### config.mk
export PLATFORM = asap7
export DESIGN_NAME = alu_result_queue_flat
export DESIGN_NICKNAME = d
export VERILOG_FILES = /design/src/rtl/alu_result_queue_if.sv /design/src/rtl/alu_result_queue.sv /design/src/flat_wrapper.sv
export SDC_FILE = /design/constraint.sdc
export NUM_CORES = 1
export LEC_CHECK = 0
export ABC_AREA = 1
export BUFFER_PORTS_ARGS = -buffer_cell BUFx2_ASAP7_75t_R
export CORE_ASPECT_RATIO = 1.25
export CORE_MARGIN = 2
export CORE_UTILIZATION = 45
export CORNER = TC
export CTS_CLUSTER_DIAMETER = 25
export DETAILED_ROUTE_END_ITERATION = 8
export GPL_ROUTABILITY_DRIVEN = 0
export PLACE_DENSITY = 0.67
export SYNTH_ARGS = -nofsm -noshare
export SYNTH_HDL_FRONTEND = slang
export SYNTH_SLANG_ARGS = --single-unit
### constraint.sdc
# times in ps, capacitances in fF
create_clock -name clk -period 230 [get_ports clk]
set_input_delay 23 -clock clk [delete_from_list [all_inputs] [get_ports clk]]
set_output_delay 23 -clock clk [all_outputs]
set_load 2 [all_outputs]
### src/rtl/alu_result_queue_if.sv
// Handshake bundle between the ALU, the result queue and its downstream consumer.
// The slave modport is the queue's view; the master modport is the view of the surrounding logic.
interface alu_result_queue_if;
  logic       in_valid;
  logic       in_ready;
  logic [7:0] in_a;
  logic [7:0] in_b;
  logic [2:0] in_sel;
  logic [7:0] in_y;
  logic       in_cout;
  logic       out_valid;
  logic       out_ready;
  logic [7:0] out_y;
  logic [2:0] out_sel;
  logic [3:0] out_flags;

  modport slave (
    input  in_valid, in_a, in_b, in_sel, in_y, in_cout, out_ready,
    output in_ready, out_valid, out_y, out_sel, out_flags
  );
  modport master (
    output in_valid, in_a, in_b, in_sel, in_y, in_cout, out_ready,
    input  in_ready, out_valid, out_y, out_sel, out_flags
  );
endinterface

### src/rtl/alu_result_queue.sv
// Registered ALU result FIFO: stores result, opcode and derived {V,N,Z,C} flags per entry,
// and keeps a saturating count of pushed entries that signalled signed overflow.
module alu_result_queue #(
  parameter int DEPTH = 4
) (
  input  logic                     clk,
  input  logic                     rst_n,
  alu_result_queue_if.slave        bus,
  input  logic                     clr_cnt,
  output logic [$clog2(DEPTH):0]   count,
  output logic [7:0]               ovf_cnt
);
  localparam int AW = $clog2(DEPTH);
  localparam int CW = AW + 1;

  localparam logic [2:0] OP_ADD = 3'b000;
  localparam logic [2:0] OP_SUB = 3'b001;
  localparam logic [2:0] OP_INC = 3'b110;
  localparam logic [2:0] OP_DEC = 3'b111;

  typedef struct packed {
    logic [7:0] y;
    logic [2:0] sel;
    logic [3:0] flags;
  } entry_t;

  entry_t          mem [DEPTH];
  logic [AW-1:0]   wr_ptr, rd_ptr;
  logic            push, pop, v;
  logic [3:0]      flags;
  logic            unused_b;

  // Only the sign bit of B participates in the overflow rules.
  assign unused_b = ^bus.in_b[6:0];

  always_comb begin
    v = 1'b0;
    case (bus.in_sel)
      OP_ADD:  v = (bus.in_a[7] == bus.in_b[7]) && (bus.in_y[7] != bus.in_a[7]);
      OP_SUB:  v = (bus.in_a[7] != bus.in_b[7]) && (bus.in_y[7] != bus.in_a[7]);
      OP_INC:  v = (bus.in_a == 8'h7F);
      OP_DEC:  v = (bus.in_a == 8'h80);
      default: v = 1'b0;
    endcase
  end

  assign flags = {v, bus.in_y[7], (bus.in_y == 8'h00), bus.in_cout};

  // Ready looks only at registered occupancy, so a same-cycle pop never frees a slot.
  assign bus.in_ready  = (count < CW'(DEPTH));
  assign bus.out_valid = (count != '0);
  assign push = bus.in_valid && bus.in_ready;
  assign pop  = bus.out_valid && bus.out_ready;

  assign bus.out_y     = mem[rd_ptr].y;
  assign bus.out_sel   = mem[rd_ptr].sel;
  assign bus.out_flags = mem[rd_ptr].flags;

  always_ff @(posedge clk or negedge rst_n) begin
    if (!rst_n) begin
      wr_ptr  <= '0;
      rd_ptr  <= '0;
      count   <= '0;
      ovf_cnt <= '0;
      for (int i = 0; i < DEPTH; i++) mem[i] <= '0;
    end else begin
      if (push) begin
        mem[wr_ptr] <= '{y: bus.in_y, sel: bus.in_sel, flags: flags};
        wr_ptr      <= wr_ptr + AW'(1);
      end
      if (pop) rd_ptr <= rd_ptr + AW'(1);
      case ({push, pop})
        2'b10:   count <= count + CW'(1);
        2'b01:   count <= count - CW'(1);
        default: count <= count;
      endcase
      if (clr_cnt)                          ovf_cnt <= '0;
      else if (push && v && ovf_cnt != 8'hFF) ovf_cnt <= ovf_cnt + 8'd1;
    end
  end
endmodule

### src/flat_wrapper.sv
// flat-port wrapper written by rule: the top's interface ports become plain ports
module alu_result_queue_flat 
#(
  parameter int DEPTH = 4
)
  (clk, rst_n, clr_cnt, count, ovf_cnt, bus_in_valid, bus_in_a, bus_in_b, bus_in_sel, bus_in_y, bus_in_cout, bus_out_ready, bus_in_ready, bus_out_valid, bus_out_y, bus_out_sel, bus_out_flags);
  alu_result_queue_if bus_i ();
  input  logic clk;
  input  logic rst_n;
  input  logic clr_cnt;
  output logic [$clog2(DEPTH):0] count;
  output logic [7:0] ovf_cnt;
  input wire logic [$bits(bus_i.in_valid)-1:0] bus_in_valid;
  input wire logic [$bits(bus_i.in_a)-1:0] bus_in_a;
  input wire logic [$bits(bus_i.in_b)-1:0] bus_in_b;
  input wire logic [$bits(bus_i.in_sel)-1:0] bus_in_sel;
  input wire logic [$bits(bus_i.in_y)-1:0] bus_in_y;
  input wire logic [$bits(bus_i.in_cout)-1:0] bus_in_cout;
  input wire logic [$bits(bus_i.out_ready)-1:0] bus_out_ready;
  output wire logic [$bits(bus_i.in_ready)-1:0] bus_in_ready;
  output wire logic [$bits(bus_i.out_valid)-1:0] bus_out_valid;
  output wire logic [$bits(bus_i.out_y)-1:0] bus_out_y;
  output wire logic [$bits(bus_i.out_sel)-1:0] bus_out_sel;
  output wire logic [$bits(bus_i.out_flags)-1:0] bus_out_flags;
  assign bus_i.in_valid = bus_in_valid;
  assign bus_i.in_a = bus_in_a;
  assign bus_i.in_b = bus_in_b;
  assign bus_i.in_sel = bus_in_sel;
  assign bus_i.in_y = bus_in_y;
  assign bus_i.in_cout = bus_in_cout;
  assign bus_i.out_ready = bus_out_ready;
  assign bus_in_ready = bus_i.in_ready;
  assign bus_out_valid = bus_i.out_valid;
  assign bus_out_y = bus_i.out_y;
  assign bus_out_sel = bus_i.out_sel;
  assign bus_out_flags = bus_i.out_flags;
  alu_result_queue #(.DEPTH(DEPTH)) u_core (.clk(clk), .rst_n(rst_n), .bus(bus_i), .clr_cnt(clr_cnt), .count(count), .ovf_cnt(ovf_cnt));
endmodule
* Word level (Yosys, flattened, before mapping) *
Cells that the tools add are included.

word-level totals
  flip-flop bits (word level) = 75
  input port bits = 33
  output and inout bits = 28
  logic and storage cells = 60

cells by class
  add/subtract/negate cells = 5
  order comparisons = 4
  eq/ne operators = 11
  mux-type cells = 10
  bitwise gates (word level) = 2
  reduce and logical (&&, ||, !) cells = 12

operators with widths
  cell                                                                    count
  60-bit bitwise mux                                                      1
  15-bit two-way mux                                                      3
  15-bit binary-select mux with 2-bit select                              1
  15-bit demux with 2-bit select                                          1
  8-bit two-way mux                                                       2
  8-bit by 1-bit adder with 8-bit output (second input constant)          1
  8-bit by 7-bit equality test with 1-bit output (second input constant)  1
  8-bit equality test (second input constant)                             1
  8-bit logical NOT                                                       1
  8-bit != test (second input constant)                                   1
  1-bit logical AND                                                       7
  3-bit equality test (second input constant)                             2
  3-bit greater-or-equal comparator (second input constant)               2
  2-bit NOT with 3-bit output                                             2
  3-bit one-hot mux with 2 select lines                                   1
  2-bit by 1-bit adder with 2-bit output (second input constant)          2
  1-bit one-hot mux with 4 select lines                                   1
  2-bit nonzero test                                                      2
  3-bit by 1-bit adder with 3-bit output (second input constant)          1
  3-bit by 1-bit equality test with 1-bit output (second input constant)  1
  3-bit logical NOT                                                       1
  3-bit by 1-bit < comparator with 1-bit output (second input constant)   1
  3-bit < comparator (second input constant)                              1
  3-bit nonzero test                                                      1
  5 further kinds                                                         6

* Longest topological paths before layout *
Gate-level depths: netlist (run 1).

  depth in word-level cells = 7
  depth in mapped cells = 9

* Worst setup path before layout (run 1) *
No wires, ideal clock.

  path kind = reg-to-reg
  from = register u_core.count[2]
  to = register u_core.mem[46] (netlist bit)
  library setup time = 26.0 ps
  arrival = 249.2 ps
  required time = 204.0 ps
  setup slack = -45.2 ps
  cell stages (with the launch flop) = 8
  clock period less this slack = 275.2 ps
  path through = DFFASRHQNx1 > AND2x2 > BUFx3 > AND3x1 > BUFx3 > BUFx3 > NOR2x1 > AOI21x1

on the way
  longest elaborated chain between the ends = 2

RTL lines
  item                           line                    RTL
  start, declared                alu_result_queue.sv:10  output logic [$clog2(DEPTH):0] count,
  start signal, assigned         alu_result_queue.sv:73  2'b10: count <= count + CW'(1);
  start signal, assigned         alu_result_queue.sv:74  2'b01: count <= count - CW'(1);
  start signal, assigned         alu_result_queue.sv:75  default: count <= count;
  3-bit < comparator             alu_result_queue.sv:50  assign bus.in_ready = (count < CW'(DEPTH));
  1-bit logical AND              alu_result_queue.sv:52  assign push = bus.in_valid && bus.in_ready;
  end signal, assigned by index  alu_result_queue.sv:68  mem[wr_ptr] <= '{y: bus.in_y, sel: bus.in_sel, flags: flags};
  end, declared                  alu_result_queue.sv:27  entry_t mem [DEPTH];

Every way passes these cells.
A chain may end at the register's enable or synchronous reset.

* Final worst setup path (run 1) *
  from = register u_core.rd_ptr[1]
  to = output port bus_out_flags[2]

on the way
  longest elaborated chain between the ends = 4

RTL lines
  item                                               line                    RTL
  start, declared                                    alu_result_queue.sv:28  logic [AW-1:0] wr_ptr, rd_ptr;
  start signal, assigned                             alu_result_queue.sv:71  if (pop) rd_ptr <= rd_ptr + AW'(1);
  2-bit NOT with 3-bit output (implied by the code)  alu_result_queue.sv:57  assign bus.out_flags = mem[rd_ptr].flags;
  15-bit binary-select mux with 2-bit select         alu_result_queue.sv:57
  15-bit two-way mux (2 in a row)                    -
  end, declared                                      flat_wrapper.sv:24      output wire logic [$bits(bus_i.out_flags)-1:0] bus_out_flags;

Every way passes these cells. The select of a mux whose other input is x is not followed.

==> reports/results.txt, run 1 <==
post-route ant nets = 0
setup_tns = -838.1 ps
Seq cells post-synth = 71
NetSw = 0.7634 mW
mapped cell area = 56.70 um^2
Fmax = 3.492 GHz
Synth-to-Final Area Change = 27.87%
pin count of the biggest net entering global routing = 40
diode count = 0
maxcap violations = 0
Critical Path Start = u_core.rd_ptr[1]
RSZ-0062 raised after global routing = yes
CP endpoint = bus_out_flags[2]
HPWL Detailed = 795.7 um
Worst-path clk slew = 24 ps
total routed wirelength = 1.160 mm
first-pass GRT wire length = 1.867 mm
final core utilization = 60.06%
Initial DRC Count = 91
fin worst setup slack = -56.34 ps
worst skew pair latency = 62 ps
CP startpoint kind = flip-flop
Fin. Hold Viols = 0
Pwr Total = 2.070 mW
Slew headroom = 68.60%
Tightest Pin Transition = 100.5 ps
status = finished, violations left
CTS Root Cell = BUFx4
DRC violations left = 0
Fin Clk Skew = 3.263 ps
switching part of the total = 36.88%
cts bufs inserted = 9
worst-path fanout max = 28
Worst Hold Depth = 3
Int Power = 1.306 mW
CP Capture Type = primary output
core area = 120.7 um^2
Synth cell types = 24
TritonCTS clock tree = done
P per Cell Area = 28,550 nW/um^2
First-pass DRT Iterations = 4
Mapped Cells = 406
IO buf count = 53
clock tree buffer depth = 2
register area share after synthesis = 47.47%
GRT overflow = 0
reg-to-reg endpoint = u_core.ovf_cnt[3]
floorplan row count = 45
Synth Area per Inst = 0.1397 um^2
failing checks = negative setup slack
Initial Util = 46.97%
I/O pin count = 61
Slew Viols, Final = 0
fin crit period = 286.3 ps
Critical R2R Launch = u_core.ovf_cnt[0]
clock share of power = 13.4%
vias in the first global route = 3,850
gr usage total = 6.113%
Worst VDD drop = 9.033 mV
worst reg2reg setup slack = -11 ps
Critical Path RT = 207 ps
share of cells above drive strength 1 = 27.51%
Tcrit/Tclk final = 124.5%
Vias = 3,963
final setup violation count = 23
critical path class = reg -> out
Post-Place Cells = 626
Die Height = 16.55 um
Gate power share = 52.5%
HP Class = in -> reg
drt wl/cell = 1.737 um
Leakage = 48.33 nW
Post-layout nets = 606
Crit path arrival time = 263 ps
clock sinks = 71
Die Wd = 14.04 um
final std cells w/o fill = 668
R2R depth = 7
H-tree depth = 3
part of the power in registers = 34.1%
via/cell ratio = 5.933
Die Area = 232.4 um^2
Synth warnings = 1
## area by class of cell
| cell class | instances | area (um^2) |
|---|---|---|
| Clock buffer | 13 | 1.706 |
| Tap cell | 90 | 2.624 |
| Sequential cell | 71 | 26.91 |
| Clock inverter | 3 | 0.2479 |
| Timing Repair Buffer | 110 | 9.608 |
| Multi-Input combinational cell | 282 | 26.96 |
| Fill cell | 713 | 48.22 |
| Tie cell | 71 | 3.106 |
| Inverter | 28 | 1.341 |
## worst min path at each step
stage / startpoint / endpoint / slack (ps)
2_1_floorplan: rst_n / u_core.count[0] / 2
3_3_place_gp: rst_n / u_core.mem[13] / 19
3_5_place_dp: rst_n / u_core.mem[13] / 19
4_1_cts: bus_in_y[3] / u_core.mem[10] / 0.2
5_1_grt: bus_in_y[4] / u_core.mem[56] / 0.01
6_report: bus_in_y[3] / u_core.mem[10] / 1
## flip-flops by register name, indices dropped and copies added, names as in the netlist
name	flops
u_core.mem	56
u_core.ovf_cnt	8
u_core.count	3
u_core.rd_ptr	2
u_core.wr_ptr	2
## layout by cell type, fill, tap and decap left out, types with 6 or more instances in the layout
| master | synthesis | routed |
|---|---|---|
| BUFx2 | 16 | 59 |
| NAND2x1 | 39 | 37 |
| AO21x1 | 108 | 108 |
| INVx2 | 4 | 6 |
| BUFx4 | 0 | 9 |
| NOR2x1 | 76 | 73 |
| AOI21x1 | 16 | 16 |
| INVx1 | 24 | 21 |
| BUFx3 | 7 | 38 |
| BUFx6f | 1 | 10 |
| AND3x1 | 9 | 8 |
| DFFASRHQNx1 | 71 | 71 |
| XOR2x2 | 8 | 8 |
| TIEHIx1 | 1 | 71 |
## cells in the mapped netlist (all sizes together)
master / n / area share, %
AND3: 9 / 1.4
TIEHI: 1 / 0.077
BUF: 24 / 3.4
AOI22: 1 / 0.26
OA21: 4 / 0.72
NAND2: 39 / 6.0
NOR3: 2 / 0.57
OAI21: 5 / 1.0
XOR2: 9 / 2.6
DFFASRHQN: 71 / 47
NAND3: 3 / 0.85
INV: 28 / 2.3
OR5: 1 / 0.21
AND2: 6 / 0.93
OR2: 1 / 0.15
OR4: 1 / 0.18
NOR2: 77 / 12
AO21: 108 / 17
AOI21: 16 / 3.3
## stage by stage
| stage | hold WS (ps) | area, um^2 | setup WS (ps) |
|---|---|---|---|
| after floorplan | 1.837 | 61.09 | -22.50 |
| after detailed placement | 19.25 | 68.04 | -13.40 |
| after global routing | 0.01377 | 72.51 | -66.84 |
| after global placement | 19.22 | 68.04 | -7.498 |
| after CTS | 0.1930 | 72.23 | -58.10 |
| final | 1.388 | 72.51 | -56.34 |
## layer usage
layer	share of wire, %	global-route usage (%)	wire, um	up-vias
M5	4.4	2.242	51	0
M4	8.4	1.990	97	46
M1	-	-	-	1583
M7	0	0	0	-
M3	53	12.92	609	186
M2	35	12.48	401	2148
M6	0	0	0	0
## critical path, cell delays in order, from the launching register on
cell and delay, ps:
DFFASRHQNx1 71, BUFx10 39, AO21x1 25, AO21x1 23, NAND2x1 16, BUFx2 24
## kinds of logic after synthesis
kind of cell / after synthesis / share of synthesized area, %
simple gates: 139 / 22.27
compound gates: 134 / 21.96
flops: 71 / 47.47
buf+inv: 52 / 5.657
xor+xnor: 9 / 2.571
other cells: 1 / 0.07714
## repair_timing
action	in CTS	in global routing
pin swaps	1	5
hold buffers	20	1
resized for setup	18	7
setup buffers	4	2
endpoints found under the setup margin	24	34
hold endpoints to repair	114	1
cloned	1	0
## power by group through the flow
| stage | Combinational (mW) | Clock, mW | Sequential, mW |
|---|---|---|---|
| 2_1_floorplan | 0.839 | 0 | 0.708 |
| 3_3_place_gp | 1.04 | 0 | 0.711 |
| 3_5_place_dp | 1.05 | 0 | 0.713 |
| 4_1_cts | 1.10 | 0.281 | 0.704 |
| 5_1_grt | 1.14 | 0.292 | 0.716 |
| 6_report | 1.09 | 0.277 | 0.706 |
(Power assumes the default switching activity.)
==> run 2, diff against run 1 <==
--- a/config.mk
+++ b/config.mk
@@ -7,14 +7,16 @@
 export LEC_CHECK = 0
 export ABC_AREA = 1
 export BUFFER_PORTS_ARGS = -buffer_cell BUFx2_ASAP7_75t_R
+export CELL_PAD_IN_SITES_DETAIL_PLACEMENT = 1
+export CELL_PAD_IN_SITES_GLOBAL_PLACEMENT = 1
 export CORE_ASPECT_RATIO = 1.25
 export CORE_MARGIN = 2
-export CORE_UTILIZATION = 45
+export CORE_UTILIZATION = 42
 export CORNER = TC
 export CTS_CLUSTER_DIAMETER = 25
 export DETAILED_ROUTE_END_ITERATION = 8
 export GPL_ROUTABILITY_DRIVEN = 0
-export PLACE_DENSITY = 0.67
+export PLACE_DENSITY = 0.76
 export SYNTH_ARGS = -nofsm -noshare
 export SYNTH_HDL_FRONTEND = slang
 export SYNTH_SLANG_ARGS = --single-unit
==> reports/results.txt, run 2 (same netlist as run 1, synthesis figures left out) <==
Worst Hold Depth = 3 (unchanged)
Die Height = 16.99 um (was 16.55 um)
Reg area = 26.91 um^2 (unchanged)
via/cell ratio = 6.066 (was 5.933)
CTS Root Cell = BUFx4 (unchanged)
first-pass GRT wire length = 1.996 mm (was 1.867 mm)
I/O pin count = 61 (unchanged)
TritonCTS clock tree = done (unchanged)
Post-layout nets = 604 (was 606)
post-route ant nets = 0 (unchanged)
floorplan row count = 47 (was 45)
Die Area = 244.5 um^2 (was 232.4 um^2)
cts bufs inserted = 9 (unchanged)
Die Wd = 14.39 um (was 14.04 um)
commonest non-fill, non-tap cell in the layout = AO21x1 (unchanged)
DRC violations left = 0 (unchanged)
Initial DRC Count = 95 (was 91)
First-pass DRT Iterations = 3 (was 4)
Fin. Hold Viols = 0 (unchanged)
fin crit period = 283.6 ps (was 286.3 ps)
vias in the first global route = 4,148 (was 3,850)
core area = 130.9 um^2 (was 120.7 um^2)
part of the power in registers = 35.0% (was 34.1%)
Post-Place Cells = 628 (was 626)
worst-path fanout max = 15 (was 28)
Multi-input gate area = 27.15 um^2 (was 26.96 um^2)
HP Class = in -> reg (unchanged)
max FFs per register = 56 (unchanged)
final core utilization = 54.98% (was 60.06%)
Biggest register = u_core.mem (unchanged)
Slew Viols, Final = 0 (unchanged)
CP startpoint kind = flip-flop (unchanged)
R2R depth = 8 (was 7)
clock tree buffer depth = 2 (unchanged)
gr usage total = 6.179% (was 6.113%)
Critical Path RT = 207 ps (about the same)
IO buf count = 53 (unchanged)
Int Power = 1.269 mW (was 1.306 mW)
critical path class = reg -> out (unchanged)
layout filler cell count = 967 (was 713)
worst skew pair latency = 62 ps (about the same)
fin worst setup slack = -53.55 ps (was -56.34 ps)
Fmax = 3.527 GHz (was 3.492 GHz)
HPWL Detailed = 865.6 um (was 795.7 um)
final setup violation count = 22 (was 23)
Leakage = 47.37 nW (was 48.33 nW)
maxcap violations = 0 (unchanged)
pin count of the biggest net entering global routing = 72 (was 40)
clock sinks = 71 (unchanged)
failing checks = negative setup slack (unchanged)
final std cells w/o fill = 669 (was 668)
Top Registers = u_core.mem (56), u_core.ovf_cnt (8), u_core.count (3) (unchanged)
Fin Clk Skew = 4.162 ps (was 3.263 ps)
H-tree depth = 3 (unchanged)
Placement Setup Slack = -12.41 ps (was -13.40 ps)
Initial Util = 43.32% (was 46.97%)
Slew headroom = 45.66% (was 68.60%)
clock share of power = 11.7% (was 13.4%)
Worst VDD drop = 7.471 mV (was 9.033 mV)
GRT overflow = 0 (unchanged)
Synth-to-Final Area Change = 26.92% (was 27.87%)
setup_tns = -791.5 ps (was -838.1 ps)
RSZ-0062 raised after global routing = yes (unchanged)
Vias = 4,058 (was 3,963)
CP Capture Type = primary output (unchanged)
total routed wirelength = 1.204 mm (was 1.160 mm)
diode count = 0 (unchanged)
Gate power share = 53.3% (was 52.5%)
share of cells above drive strength 1 = 27.83% (was 27.51%)
NetSw = 0.7521 mW (was 0.7634 mW)
P per Cell Area = 28,090 nW/um^2 (was 28,550 nW/um^2)
Tcrit/Tclk final = 123.3% (was 124.5%)
drt wl/cell = 1.800 um (was 1.737 um)
status = finished, violations left (unchanged)
Crit path arrival time = 261 ps (was 263 ps)
switching part of the total = 37.21% (was 36.88%)
Tightest Pin Transition = 173.9 ps (was 100.5 ps)
most frequent cells in the layout = AO21x1, NOR2x1, DFFASRHQNx1, TIEHIx1, BUFx2 (unchanged)
Worst-path clk slew = 21 ps (was 24 ps)
-- run 2: cell count changes in the layout (fill, tap and decap cells not counted), sizes merged --
cell / change
INV: -3
-- run 2: path summary, 6_finish.rpt --
| kind | from | end | slack, ps |
|---|---|---|---|
| setup / recovery | u_core.rd_ptr[1] | bus_out_y[7] | -54 |
| hold / removal | bus_in_y[3] | u_core.mem[10] | 3 |
| setup reg to reg | u_core.ovf_cnt[1] | u_core.ovf_cnt[4] | -11 |
| hold reg to reg | u_core.mem[31] | u_core.mem[31] | 71 |
| max in group asynchronous | rst_n | u_core.rd_ptr[1] | 162 |
| min in group asynchronous | rst_n | u_core.mem[9] | 6 |
-- run 2: final cells by class --
cell class	count	share of cell area, %
multi-input cells	282	37.72
flip-flops and latches	71	37.40
repair buffers	108	12.70
tie cells	71	4.315
well taps	94	3.809
clock buffers	15	2.208
inverters	28	1.844
-- run 2: routing by layer --
| metal | up-vias | wire length [um] | global-route usage, % |
|---|---|---|---|
| M3 | 164 | 643 | 13.55 |
| M1 | 1579 | - | - |
| M5 | 0 | 40 | 1.748 |
| M6 | 0 | 0 | 0 |
| M2 | 2270 | 429 | 12.23 |
| M4 | 45 | 91 | 2.341 |
| M7 | - | 0 | 0 |
-- run 2: stage by stage --
stage                     hold slack (ps)  total power, mW  area [um^2]
final                               3.432            2.021        71.97
after global routing               0.3393            2.110        71.97
after CTS                           1.226            2.032        71.40
after detailed placement            43.27            1.759        67.64
after global placement              42.66            1.741        67.64
after floorplan                     1.837            1.547        61.09
-- run 2: timing repair --
item                                    4_1_cts  5_1_grt
hold endpoints to repair                    115       14
hold buffers                                 16        2
endpoints found under the setup margin       25       33
pin swaps                                     5        2
setup buffers                                 8        1
gates resized for setup                       9       11
-- run 2: worst max-delay path, stage by stage, from the launching register on --
cell,delay (ps)
DFFASRHQNx1,65
INVx1,18
BUFx6f,26
AO21x1,25
AO21x1,24
NAND2x1,13
BUFx2,23
-- run 2: power by group through the flow --
stage | registers (mW) | clock network, mW | logic [mW]
2_1_floorplan | 0.708 | 0 | 0.839
3_3_place_gp | 0.711 | 0 | 1.03
3_5_place_dp | 0.717 | 0 | 1.04
4_1_cts | 0.706 | 0.241 | 1.08
5_1_grt | 0.717 | 0.254 | 1.14
6_report | 0.707 | 0.238 | 1.08
==> run 3, diff against run 2 <==
--- a/config.mk
+++ b/config.mk
@@ -5,7 +5,6 @@
 export SDC_FILE = /design/constraint.sdc
 export NUM_CORES = 1
 export LEC_CHECK = 0
-export ABC_AREA = 1
 export BUFFER_PORTS_ARGS = -buffer_cell BUFx2_ASAP7_75t_R
 export CELL_PAD_IN_SITES_DETAIL_PLACEMENT = 1
 export CELL_PAD_IN_SITES_GLOBAL_PLACEMENT = 1
==> reports/results.txt, run 3 <==
Synth cell types = 31 (was 24)
Slew Viols, Final = 0 (unchanged)
I/O pin count = 61 (unchanged)
worst-path fanout max = 6 (was 15)
IO buf count = 53 (unchanged)
main area contributors after synthesis = DFFASRHQNx1, AO21x1, NOR2x1 (unchanged)
via/cell ratio = 6.331 (was 6.066)
most frequent cells in the layout = AO21x1, DFFASRHQNx1, TIEHIx1, BUFx3, BUFx2 (was AO21x1, NOR2x1, DFFASRHQNx1, TIEHIx1, BUFx2)
hold path start = bus_in_sel[2] (was bus_in_y[3])
Die Wd = 14.49 um (was 14.39 um)
total routed wirelength = 1.440 mm (was 1.204 mm)
Worst-path clk slew = 23 ps (was 21 ps)
R2R depth = 5 (was 8)
Synth Area per Inst = 0.1366 um^2 (was 0.1397 um^2)
Top Registers = u_core.mem (56), u_core.ovf_cnt (8), u_core.count (3) (unchanged)
CP bufs+invs = 3 (unchanged)
status = finished, violations left (unchanged)
First-pass DRT Iterations = 4 (was 3)
Fin Clk Skew = 3.368 ps (was 4.162 ps)
mapped cell area = 57.77 um^2 (was 56.70 um^2)
Fin. Hold Viols = 0 (unchanged)
Worst Hold Depth = 3 (unchanged)
Synth-to-Final Area Change = 32.71% (was 26.92%)
Critical R2R Launch = u_core.ovf_cnt[1] (unchanged)
ordered list of cells on the worst path = BUFx6f -> BUFx12f -> NAND2x2 -> OA211x2 -> AO21x1 -> BUFx3 (was INVx1 -> BUFx6f -> AO21x1 -> AO21x1 -> NAND2x1 -> BUFx2)
final instance area = 76.66 um^2 (was 71.97 um^2)
floorplan row count = 47 (unchanged)
first-pass GRT wire length = 2.219 mm (was 1.996 mm)
clock tree buffer depth = 2 (unchanged)
diode count = 0 (unchanged)
Crit path arrival time = 268 ps (was 261 ps)
Initial DRC Count = 127 (was 95)
failing checks = negative setup slack (unchanged)
CP top delay family = buffers and inverters (unchanged)
Initial Util = 43.68% (was 43.32%)
maxcap violations = 0 (unchanged)
Die Height = 17.11 um (was 16.99 um)
Tightest Pin Transition = 104.8 ps (was 173.9 ps)
Synth top area share = 46.59% (was 47.47%)
H-tree depth = 3 (unchanged)
Seq cells post-synth = 71 (unchanged)
adder-cell area share of the yosys netlist = 0% (unchanged)
P per Cell Area = 27,940 nW/um^2 (was 28,090 nW/um^2)
count leader, synth = AO21x1 (unchanged)
DRC violations left = 0 (unchanged)
Slowest cell on crit path = DFFASRHQNx1 (unchanged)
XOR/XNOR Fraction of Synth Area = 2.272% (was 2.571%)
share of cells above drive strength 1 = 35.99% (was 27.83%)
Critical Path RT = 207 ps (about the same)
Worst VDD drop = 9.666 mV (was 7.471 mV)
TritonCTS clock tree = done (unchanged)
Post-layout nets = 642 (was 604)
ys async rst share = 100.0% (unchanged)
placed cell areas = 69.66 um^2 (was 67.64 um^2)
area fraction in compound gates after synthesis = 20.60% (was 21.96%)
worst reg2reg setup slack = -7 ps (was -11 ps)
fin worst setup slack = -61.47 ps (was -53.55 ps)
Die Area = 247.9 um^2 (was 244.5 um^2)
Post-synth top cells = AO21x1, DFFASRHQNx1, NOR2x1, INVx1, BUFx2 (was AO21x1, NOR2x1, DFFASRHQNx1, NAND2x1, INVx1)
Placement Setup Slack = -17.34 ps (was -12.41 ps)
combinational family with the most area after synthesis = simple AND/OR/NAND/NOR gates (unchanged)
dominant cell type by area after synthesis = DFFASRHQNx1 (unchanged)
clock sinks = 71 (unchanged)
critical path class = reg -> out (unchanged)
pin count of the biggest net entering global routing = 32 (was 72)
Slew headroom = 67.26% (was 45.66%)
Post-synth top flop = DFFASRHQNx1 (unchanged)
gr usage total = 6.831% (was 6.179%)
fin crit period = 291.5 ps (was 283.6 ps)
Tcrit/Tclk final = 126.7% (was 123.3%)
register area share after synthesis = 46.59% (was 47.47%)
final core utilization = 57.96% (was 54.98%)
RSZ-0062 raised after global routing = yes (unchanged)
Fmax = 3.431 GHz (was 3.527 GHz)
reg-to-reg endpoint = u_core.ovf_cnt[0] (was u_core.ovf_cnt[4])
hold endpoint = u_core.mem[21] (was u_core.mem[10])
hold_ws = 3.180 ps (was 3.432 ps)
post-route ant nets = 0 (unchanged)
Vias = 4,482 (was 4,058)
CP startpoint kind = flip-flop (unchanged)
Biggest register = u_core.mem (unchanged)
max FFs per register = 56 (unchanged)
CP Capture Type = primary output (unchanged)
setup_tns = -900.5 ps (was -791.5 ps)
vias in the first global route = 4,455 (was 4,148)
CP peak stage delay = 61 ps (was 65 ps)
Leakage = 57.10 nW (was 47.37 nW)
CTS Root Cell = BUFx4 (unchanged)
simple-gate share of the synthesized area = 23.14% (was 22.27%)
cts bufs inserted = 9 (unchanged)
core area = 132.3 um^2 (was 130.9 um^2)
final setup violation count = 24 (was 22)
HPWL Detailed = 956.2 um (was 865.6 um)
Synth warnings = 1 (unchanged)
Mapped Cells = 423 (was 406)
drt wl/cell = 2.034 um (was 1.800 um)
worst skew pair latency = 62 ps (about the same)
HP Class = in -> reg (unchanged)
GRT overflow = 0 (unchanged)
commonest non-fill, non-tap cell in the layout = AO21x1 (unchanged)
[run 3: changes by cell type after synthesis, sizes merged, moves of 11 or more]
cell   before  now
OR3         0   17
NAND2      39   22
AOI21      16    1
OA211       0   19
AO21      108   81
AND2        6   17
NOR2       77   60
INV        28   49
[run 3: final cells by class]
class	count	area (um^2)
Clock inverter	3	0.2479
Sequential cell	71	26.91
Inverter	49	2.172
Fill cell	994	55.59
Tie cell	71	3.106
Multi-Input combinational cell	277	27.86
Clock buffer	13	1.706
Timing Repair Buffer	130	11.91
Tap cell	94	2.741
[run 3: tightest hold or removal path, delay by kind of cell]
kind	cells	cell delay, ps
buffers and inverters	2	39
AO/OA/AOI/OAI	1	19
[run 3: worst max path at each step]
stage,from,endpoint,slack [ps],depth (start not counted)
final,u_core.rd_ptr[1],bus_out_flags[2],-61,6
after global routing,u_core.rd_ptr[1],bus_out_flags[2],-72,6
after CTS,u_core.rd_ptr[1],bus_out_flags[2],-63,6
after detailed placement,u_core.ovf_cnt[1],u_core.ovf_cnt[0],-17,5
after global placement,u_core.ovf_cnt[1],u_core.ovf_cnt[0],-13,5
after floorplan,u_core.ovf_cnt[0],u_core.ovf_cnt[1],-15,5
[run 3: cell families (layout without fill, tap and decap cells)]
logic type             after synthesis  count (layout)
AND/OR/NAND/NOR                    148             148
other                                1              71
buffers and inverters               74             195
XOR/XNOR                             8               8
AO/OA/AOI/OAI                      121             121
flip-flops                          71              71
[run 3: metal layers]
metal  global-route usage [%]  up-vias  routed length (um)
M3                      15.63      181                 795
M7                          0        -                   0
M6                          0        0                   0
M1                          -     1712                   -
M2                      13.26     2539                 502
M5                      1.932        0                  46
M4                      1.960       50                  95
[run 3: timing repair]
item	in CTS	in global routing
resized for setup	17	28
hold buffers	17	4
endpoints found under the setup margin	24	60
pin swaps	13	17
setup buffers	11	5
endpoints found under the hold margin	49	4
cloned	2	3
[run 3: power breakdown]
group | internal (mW) | switching [mW] | total [mW]
Clock | 0.145 | 0.135 | 0.280
Sequential | 0.587 | 0.127 | 0.714
Combinational | 0.634 | 0.514 | 1.15
[run 3: stage by stage]
stage	cells	total power [mW]
6_report	708	2.142
4_1_cts	696	2.100
3_3_place_gp	650	1.726
2_1_floorplan	493	1.513
5_1_grt	708	2.222
3_5_place_dp	650	1.746
